===== src/rtl/alu_sequencer.sv =====
// Request-side controller for the combinational ALU: registers one operation per handshake,
// waits a settle interval, then holds the captured result on a backpressured response channel.
module alu_sequencer #(
    parameter int unsigned DATA_SIZE = 16,
    parameter int unsigned SETTLE    = 1
) (
    input  logic                 clk_i,
    input  logic                 rst_ni,
    input  logic                 req_valid_i,
    output logic                 req_ready_o,
    input  logic [3:0]           req_op_i,
    input  logic [DATA_SIZE-1:0] req_a_i,
    input  logic [DATA_SIZE-1:0] req_b_i,
    input  logic [2:0]           req_cond_i,
    output logic [DATA_SIZE-1:0] alu_a_o,
    output logic [DATA_SIZE-1:0] alu_b_o,
    output logic [3:0]           alu_op_o,
    input  logic [DATA_SIZE-1:0] alu_out_i,
    input  logic [2:0]           alu_comp_i,
    output logic                 rsp_valid_o,
    input  logic                 rsp_ready_i,
    output logic [DATA_SIZE-1:0] rsp_data_o,
    output logic [2:0]           rsp_comp_o,
    output logic                 rsp_taken_o,
    output logic                 rsp_err_o
);

    typedef enum logic [1:0] {StIdle, StExec, StResp} state_e;

    localparam logic [3:0] SettleCnt = 4'(SETTLE);
    localparam logic [3:0] OpDiv     = 4'd7;

    state_e               state_q, state_d;
    logic [3:0]           cnt_q, cnt_d;
    logic [2:0]           cond_q, cond_d;
    logic                 err_q, err_d;
    logic [DATA_SIZE-1:0] alu_a_q, alu_a_d, alu_b_q, alu_b_d;
    logic [3:0]           alu_op_q, alu_op_d;
    logic [DATA_SIZE-1:0] rsp_data_q, rsp_data_d;
    logic [2:0]           rsp_comp_q, rsp_comp_d;
    logic                 rsp_taken_q, rsp_taken_d;
    logic                 rsp_err_q, rsp_err_d;

    always_ff @(posedge clk_i or negedge rst_ni) begin
        if (!rst_ni) begin
            state_q     <= StIdle;
            cnt_q       <= '0;
            cond_q      <= '0;
            err_q       <= 1'b0;
            alu_a_q     <= '0;
            alu_b_q     <= '0;
            alu_op_q    <= '0;
            rsp_data_q  <= '0;
            rsp_comp_q  <= '0;
            rsp_taken_q <= 1'b0;
            rsp_err_q   <= 1'b0;
        end else begin
            state_q     <= state_d;
            cnt_q       <= cnt_d;
            cond_q      <= cond_d;
            err_q       <= err_d;
            alu_a_q     <= alu_a_d;
            alu_b_q     <= alu_b_d;
            alu_op_q    <= alu_op_d;
            rsp_data_q  <= rsp_data_d;
            rsp_comp_q  <= rsp_comp_d;
            rsp_taken_q <= rsp_taken_d;
            rsp_err_q   <= rsp_err_d;
        end
    end

    always_comb begin
        state_d     = state_q;
        cnt_d       = cnt_q;
        cond_d      = cond_q;
        err_d       = err_q;
        alu_a_d     = alu_a_q;
        alu_b_d     = alu_b_q;
        alu_op_d    = alu_op_q;
        rsp_data_d  = rsp_data_q;
        rsp_comp_d  = rsp_comp_q;
        rsp_taken_d = rsp_taken_q;
        rsp_err_d   = rsp_err_q;
        case (state_q)
            StIdle: begin
                if (req_valid_i) begin
                    alu_a_d  = req_a_i;
                    alu_b_d  = req_b_i;
                    alu_op_d = req_op_i;
                    cond_d   = req_cond_i;
                    cnt_d    = SettleCnt;
                    // Opcodes 8..15 are undefined; DIV by zero is the only other error.
                    err_d    = req_op_i[3] || (req_op_i == OpDiv && req_b_i == '0);
                    state_d  = StExec;
                end
            end
            StExec: begin
                if (cnt_q == '0) begin
                    rsp_data_d  = err_q ? '0 : alu_out_i;
                    rsp_comp_d  = alu_comp_i;
                    rsp_taken_d = |(alu_comp_i & cond_q);
                    rsp_err_d   = err_q;
                    state_d     = StResp;
                end else begin
                    cnt_d = cnt_q - 4'd1;
                end
            end
            StResp: begin
                if (rsp_ready_i) state_d = StIdle;
            end
            default: state_d = StIdle;
        endcase
    end

    assign req_ready_o = (state_q == StIdle);
    assign rsp_valid_o = (state_q == StResp);
    assign alu_a_o     = alu_a_q;
    assign alu_b_o     = alu_b_q;
    assign alu_op_o    = alu_op_q;
    assign rsp_data_o  = rsp_data_q;
    assign rsp_comp_o  = rsp_comp_q;
    assign rsp_taken_o = rsp_taken_q;
    assign rsp_err_o   = rsp_err_q;

endmodule


===== config.mk =====
export PLATFORM = ihp-sg13g2
export DESIGN_NAME = alu_sequencer
export DESIGN_NICKNAME = d
export VERILOG_FILES = /design/src/rtl/alu_sequencer.sv
export SDC_FILE = /design/constraint.sdc
export NUM_CORES = 1
export LEC_CHECK = 0
export ABC_CLOCK_PERIOD_IN_PS = 800
export BUFFER_PORTS_ARGS = -buffer_cell sg13g2_buf_2
export CAP_MARGIN = 20
export CORE_MARGIN = 24
export CORE_UTILIZATION = 44
export CTS_CLUSTER_SIZE = 6
export DETAILED_ROUTE_END_ITERATION = 12
export HOLD_SLACK_MARGIN = 0.08
export PLACE_DENSITY = 0.77
export SYNTH_ARGS = -nofsm -noshare
export SYNTH_HDL_FRONTEND = slang
export SYNTH_SLANG_ARGS = --single-unit

===== constraint.sdc =====
create_clock -name clk_i -period 0.8 [get_ports clk_i]
set_input_delay 0.08 -clock clk_i [delete_from_list [all_inputs] [get_ports clk_i]]
set_output_delay 0.08 -clock clk_i [all_outputs]
set_load 0.02 [all_outputs]

## Word-level counts from Yosys, hierarchy flattened

Cells that the tools add are included.

| storage, ports and cells | value |
|---|---|
| register bits | 67 |
| word-level logic and storage cells | 39 |
| input bits | 62 |

| operators by class | value |
|---|---|
| reduce and logical (&&, ||, !) cells | 11 |
| $add $sub $neg | 1 |
| bitwise operators | 1 |
| eq/ne operators | 7 |
| multiplexer cells | 8 |

Operators with widths:

| cell | number |
|---|---|
| logical NOT 16 bit | 1 |
| 2-to-1 mux 16 bit | 1 |
| 2-to-1 mux 4 bit | 2 |
| case mux 4 bit (2 select lines) | 1 |
| 2-to-1 mux 2 bit | 3 |
| inequality test 2 bit, second input constant | 3 |
| case mux 2 bit (3 select lines) | 1 |
| AND reduction 3 bit | 2 |
| equality test 4 x 3 -> 1 bit, second input constant | 1 |
| logical NOT 4 bit | 1 |
| AND reduction 2 bit | 2 |
| subtractor 4 x 1 -> 4 bit, second input constant | 1 |
| AND 3 bit | 1 |
| OR reduction 3 bit | 1 |
| equality test 2 x 1 -> 1 bit, second input constant | 1 |
| equality test 2 bit, second input constant | 1 |
| logical NOT 2 bit | 1 |
| inequality test 2 x 1 -> 1 bit, second input constant | 1 |
| nonzero test 2 bit | 1 |
| logical AND 1 bit | 1 |
| logical OR 1 bit | 1 |

## Depth between registers and ports, before layout

Gate-level depths: netlist of run 1.

| depth | value |
|---|---|
| word-level depth | 3 |
| gate-level depth with buffers | 6 |

## Worst setup path before layout of run 1

OpenSTA, ideal clock, no wires.

| path | value |
|---|---|
| path type | flip-flop to flip-flop |
| from | register cnt_q[0] |
| to | register rsp_data_q[10], in the netlist rsp_data_o[10] |
| stages on the path, launching flop included | 6 |
| setup time | 127 ps |
| data arrival time | 735 ps |
| slack | -62 ps |
| path buffers | 2 |
| cells stage by stage | dfrbpq_1 > nor4_2 > nand2_2 > buf_8 > buf_8 > o21ai_1 |

| between the ends | value |
|---|---|
| word-level cells in the longest chain between the ends | 2 |

RTL lines:

| item | RTL line | source |
|---|---|---|
| start: declaration | 34 | `logic [3:0] cnt_q, cnt_d;` |
| start signal: assignment | 59 | `cnt_q <= cnt_d;` |
| logical NOT 4 bit | 98 | `if (cnt_q == '0) begin` |
| AND reduction 2 bit (no line) | -- |  |
| end signal: assignment | 65 | `rsp_data_q <= rsp_data_d;` |
| end: declaration | 39 | `logic [DATA_SIZE-1:0] rsp_data_q, rsp_data_d;` |

No other way between the ends.
A chain may end at the register's enable or synchronous reset.

## Worst setup path after layout of run 1

| path | value |
|---|---|
| from | register cnt_q[1] |
| to | register rsp_data_q[2], in the netlist rsp_data_o[2] |

Same word-level chain as after synthesis.

==> impl_metrics.yaml, run 1 <==
outcome:
  status: "complete, but fails checks"
  violations: "max-fanout violations, negative setup slack"
timing:
  relSlewSlack: 0.924
  fin_ws_ns: -0.141
  setup_viol: 63
  worst_pin_slew_ns: 0.192
  skew_ns: 0.00536
  fmax_mhz: 1060
  finalCriticalPeriod_ns: 0.941
  rsz0062_at_grt: "yes"
  drv_fanout: 1
  fin_tns_setup_ns: -3.42
  report.final.slew_viol_count: 0
  finalCritPeriodShare: 1.18
  hold_viol_final: 0
yosys:
  netlist_area_sq_um: 5030
  syn_inst: 213
  synth.avg_cell_area_sq_um: 23.6
  synthesis.nets: 275
  yosys_warnings: 1
  yosysSeqAreaShare: 0.652
  ys_ff_latch: 67
  yosysUniqueCellTypes: 25
global_routing:
  overflow: 0
  grt_util_all_layers: 0.0785
  metal4_usage: 0.00152
  grt_pass1_vias: 2688
  antenna_found_initial: 0
  grt_util_metal2: 0.206
  grt.busiest_layer: "Metal2"
  grt_max_degree: 17
  use_metal3: 0.117
  grt_pass1_wl_mm: 20.2
place:
  io_buffers: 120
  dpl_cell_area_sq_um: 6580
  place.gp.congestion: 0.568
  place_hpwl_mm: 9.27
pwr:
  powerDensity_nw_per_um2: 1770
  ir_drop_mv: 28.3
  p_leak_nw: 246
finish:
  nNetsFinal: 526
  drive_gt1_frac: 0.407
  syn_to_final_growth_pct: 69.8
  fillers: 382
  final_area_sq_um: 8550
  num_antenna_cells: 0
die:
  initial_core_util: 0.463
  core_region_area_sq_um: 10900
  dieArea_sq_um: 24000
  placementRows: 27
  die_w_um: 155
  io_pins: 121
  taps: 0
  die_h_um: 155
worst_setup_path:
  path_max_fanout: 7
  rr_startpoint: "cnt_q[1]$_DFFE_PN0P_"
  worst_setup_path_start_kind: "flop"
  worstPathArrival_ns: 1.15
  worstSetupEndpointType: "flop"
  cp-startpoint: "cnt_q[1]$_DFFE_PN0P_"
  required_ns: 1.00
  path_class: "flop to flop"
detailed_routing:
  drt_first_pass_iters: 4
  drc_errors: 0
  metal3WireLength_mm: 5.66
  viasPerCell: 5.21
  avgRoutedWirePerCell_um: 28.9
  ant_nets: 0
  wl_metal4_um: 167
  vias: 2484
  routed_wirelength_mm: 13.8
  drt-initial-drc-count: 168
  metal2Wirelength_mm: 7.96
clocking:
  cts-root-buf: "buf_4"
  cts_sinks: 67
  hold_buffers: 60
  clk_path_buf_depth: 2
  cts_tree: "built"
  htree_levels: 4
  insertion_delay_ns: 0.33
  clkTransAtPathRegs_ns: 0.03
  cts_inserted_buffers: 17
hold_path:
  min_path_type: "input port to flop"
  hp-start: "req_b_i[15]"
run:
  maxCapViolCount: 0
[cell type report]
cell class,count,area [sq um],area share
multi-input cells,134,1670,0.195
repair buffers,242,3100,0.363
inverters,2,10.9,0.00127
clock buffers,19,406,0.0475
flip-flops and latches,67,3290,0.384
clock inverters,13,70.8,0.00827
[worst max-delay path, cell delays in order, from the launching register on]
cell      delay [ns]
dfrbpq_2        0.19
nor4_2          0.17
nand2_2         0.11
buf_2           0.10
buf_8           0.09
buf_8           0.07
o21ai_1         0.08
[cell usage after synthesis, drive strengths merged]
cell / instances / area share
nor2b: 3 / 0.0054
nand2b: 19 / 0.034
or2: 2 / 0.0036
a22oi: 1 / 0.0022
or3: 1 / 0.0025
nor2: 5 / 0.0079
a21o: 1 / 0.0025
nand2: 24 / 0.036
nand4: 2 / 0.0043
nand3: 1 / 0.0018
nor4: 4 / 0.011
nor3: 1 / 0.0018
buf: 10 / 0.028
o21ai: 22 / 0.040
nand3b: 2 / 0.0050
inv: 2 / 0.0022
dfrbpq: 67 / 0.65
mux2: 43 / 0.15
a21oi: 3 / 0.0054
[routing by layer]
metal   share of wire  up-vias
Metal4          0.012        2
Metal3           0.41       26
Metal2           0.58     1141
Metal5       0.000073        -
Metal1              -     1315
[registers in the layout, summed over array words and instances (netlist names)]
name and flops:
alu_a_o 16, alu_b_o 16, rsp_data_o 16, alu_op_o 4, cnt_q 4, cond_q 3
rsp_comp_o 3, state_q 2, err_q 1, rsp_err_o 1, rsp_taken_o 1
[layout by cell type (no fill, tap or decap), types with 10 or more instances in the layout]
cell,n
dfrbpq_1,64
o21ai_1,22
buf_2,130
nand2b_1,19
nand2_1,14
dlygate4sd3_1,60
nand2_2,10
buf_8,34
inv_1,15
buf_1,28
mux2_1,43
[what timing repair did]
| action | 4_1_cts | 5_1_grt |
|---|---|---|
| pin swaps | 2 | 10 |
| setup buffers | 3 | 6 |
| endpoints found under the setup margin | 52 | 68 |
| endpoints found under the hold margin | 70 | 1 |
| gates resized for setup | 22 | 31 |
[cells by family (layout without fill, tap and decap cells)]
logic type / after synthesis / count (layout) / synth area share
AND/OR/NAND/NOR: 64 / 64 / 0.114
multiplexers: 43 / 43 / 0.155
flip-flops: 67 / 67 / 0.652
buffers and inverters: 12 / 276 / 0.0299
AO/OA/AOI/OAI: 27 / 27 / 0.0497
[per-stage QoR]
stage	power, mW	hold WS [ns]	util	instances	worst slack, ns
after floorplan	9.62	0.177	-	213	-0.0307
after global placement	11.4	0.257	0.605	376	-0.0813
after detailed placement	11.5	0.258	0.605	376	-0.0832
after CTS	14.7	0.0782	0.763	471	-0.0663
after global routing	15.9	0.0780	0.786	477	-0.192
final	15.2	0.0835	0.786	477	-0.141
[final timing paths]
path | endpoint | slack (ns) | depth (start not counted)
max in group asynchronous | alu_b_o[5]$_DFFE_PN0P_ | 0.12 | 4
setup reg to reg | rsp_data_o[2]$_DFFE_PN0P_ | -0.14 | 6
min in group asynchronous | cnt_q[2]$_DFFE_PN0P_ | 0.37 | 2
setup / recovery | rsp_data_o[2]$_DFFE_PN0P_ | -0.14 | 6
hold reg to reg | alu_b_o[11]$_DFFE_PN0P_ | 0.28 | 2
hold / removal | err_q$_DFFE_PN0P_ | 0.08 | 5
[power by group]
group	internal [mW]	total [mW]	switching, mW
Clock	1.58	2.57	0.987
Sequential	6.58	7.14	0.565
Combinational	3.07	5.46	2.40
No activity file was read; power rests on OpenSTA's default activity.
==> inputs of run 2 (changes only) <==
--- a/config.mk
+++ b/config.mk
@@ -6,13 +6,14 @@
 export NUM_CORES = 1
 export LEC_CHECK = 0
-export ABC_CLOCK_PERIOD_IN_PS = 800
+export ABC_CLOCK_PERIOD_IN_PS = 1000
 export BUFFER_PORTS_ARGS = -buffer_cell sg13g2_buf_2
 export CAP_MARGIN = 20
 export CORE_MARGIN = 24
-export CORE_UTILIZATION = 44
+export CORE_UTILIZATION = 49
 export CTS_CLUSTER_SIZE = 6
 export DETAILED_ROUTE_END_ITERATION = 12
 export HOLD_SLACK_MARGIN = 0.08
-export PLACE_DENSITY = 0.77
+export PLACE_DENSITY = 0.81
+export SETUP_SLACK_MARGIN = 0.15
 export SYNTH_ARGS = -nofsm -noshare
 export SYNTH_HDL_FRONTEND = slang
==> constraint.sdc (replaced) <==
create_clock -name clk_i -period 1 [get_ports clk_i]
set_input_delay 0.1 -clock clk_i [delete_from_list [all_inputs] [get_ports clk_i]]
set_output_delay 0.1 -clock clk_i [all_outputs]
set_load 0.1 [all_outputs]
==> impl_metrics.yaml, run 2 (same netlist as run 1, synthesis figures left out) <==
timing:
  hold_slack_ns: 0.156
  fin_ws_ns: 0.0271
  fmax_mhz: 1030
  worst_pin_slew_ns: 0.234
  skew_ns: 0.00314
  relSlewSlack: 0.907
  rsz0062_at_grt: "yes"
  report.final.slew_viol_count: 0
  setup_viol: 0
  drv_fanout: 1
  finalCritPeriodShare: 0.973
  finalCriticalPeriod_ns: 0.973
  hold_viol_final: 0
  fin_tns_setup_ns: 0
finish:
  multi_input_area_sq_um: 1650
  nNetsFinal: 516
  fillers: 230
  syn_to_final_growth_pct: 79.1
  final_cell_mix: "buf_2 (64), dfrbpq_1 (62), dlygate4sd3_1 (60)"
  regArea_sq_um: 3290
  drive_gt1_frac: 0.389
  final_area_sq_um: 9020
  final_common_cell: "buf_2"
  num_antenna_cells: 0
pwr:
  switching_share: 0.394
  p_comb_frac: 0.516
  ir_drop_mv: 14.2
  p_leak_nw: 186
  pwr-share-clk: 0.125
  switching_power_mw: 6.46
  p_seq_frac: 0.359
  internal_power_mw: 9.92
  powerDensity_nw_per_um2: 1820
clocking:
  cts_inserted_buffers: 17
  cts_tree: "built"
  cts-root-buf: "buf_4"
  htree_levels: 4
  clk_path_buf_depth: 2
  cts_sinks: 67
  insertion_delay_ns: 0.33
  clkTransAtPathRegs_ns: 0.03
worst_setup_path:
  rrSetupSlack_ns: 0.03
  path_class: "input port to flop"
  rr_startpoint: "state_q[1]$_DFFE_PN0P_"
  required_ns: 1.22
  worst_setup_path_start_kind: "input port"
  worstPathArrival_ns: 1.19
  cp-startpoint: "req_b_i[8]"
  path_max_fanout: 2
  worstSetupEndpointType: "flop"
outcome:
  status: "complete, but fails checks"
  violations: "max-fanout violations"
die:
  die_w_um: 149
  initial_core_util: 0.506
  die_h_um: 149
  io_pins: 121
  core_region_area_sq_um: 9950
  taps: 0
  dieArea_sq_um: 22300
  placementRows: 26
global_routing:
  overflow: 0
  antenna_found_initial: 0
  grt_util_all_layers: 0.0846
  grt_pass1_vias: 2632
  grt_pass1_wl_mm: 19.9
  grt_max_degree: 17
hold_path:
  min_path_type: "input port to flop"
  hp-start: "req_b_i[1]"
detailed_routing:
  routed_wirelength_mm: 15.7
  drc_errors: 0
  viasPerCell: 5.67
  drt_first_pass_iters: 4
  drt-initial-drc-count: 231
  avgRoutedWirePerCell_um: 33.7
  vias: 2637
  ant_nets: 0
place:
  dpl_cell_area_sq_um: 6380
  pre_cts_ws_ns: 0.0531
  place.gp.congestion: 0.562
  place_hpwl_mm: 9.07
  io_buffers: 120
run:
  maxCapViolCount: 0
run 2: cell types whose count changed in the layout (fill, tap and decap cells not counted), sizes merged:
| cell | delta |
|---|---|
| buf | -12 |
run 2: path summary, 6_finish.rpt:
kind                                              end  cells after the start
setup / recovery                    err_q$_DFFE_PN0P_                      6
hold / removal                      err_q$_DFFE_PN0P_                      5
setup reg to reg                    err_q$_DFFE_PN0P_                      6
hold reg to reg            rsp_data_o[11]$_DFFE_PN0P_                      2
max in group asynchronous  rsp_data_o[14]$_DFFE_PN0P_                      4
min in group asynchronous     alu_a_o[13]$_DFFE_PN0P_                      2
run 2: repair_timing:
action	in CTS	in global routing
resized for setup	59	71
setup endpoints to repair	87	103
endpoints found under the hold margin	63	0
setup buffers	10	8
hold buffers	60	0
pin swaps	9	14
run 2: routing by layer:
layer,vias up,wire [um],GRT usage
Metal3,99,5680,0.113
Metal5,-,3,0
Metal1,1295,-,-
Metal4,2,588,0
Metal2,1241,9400,0.241
run 2: layout make-up:
type,count,area share
repair buffers,232,0.399
flip-flops and latches,67,0.365
multi-input cells,134,0.183
clock buffers,17,0.0435
clock inverters,13,0.00785
inverters,2,0.00121
run 2: critical path, cell delays in order:
cell and delay (ns):
dlygate4sd3_1 0.37, buf_2 0.09, nor2_1 0.09, nand4_1 0.22, nor4_2 0.20, or2_1 0.12
run 2: power by group through the flow:
stage          Clock (mW)  Sequential [mW]  Combinational, mW
2_1_floorplan           0             9.19               1.65
3_3_place_gp            0             5.69               6.34
3_5_place_dp            0             5.71               6.43
4_1_cts              2.02             5.72               7.23
5_1_grt              2.18             5.98               8.73
6_report             2.05             5.88               8.46
run 2: per-stage QoR:
stage | util | power, mW | instances
after global routing | 0.906 | 16.9 | 465
after global placement | 0.641 | 12.0 | 357
final | 0.906 | 16.4 | 465
after floorplan | - | 10.8 | 213
after detailed placement | 0.641 | 12.1 | 357
after CTS | 0.831 | 15.0 | 457
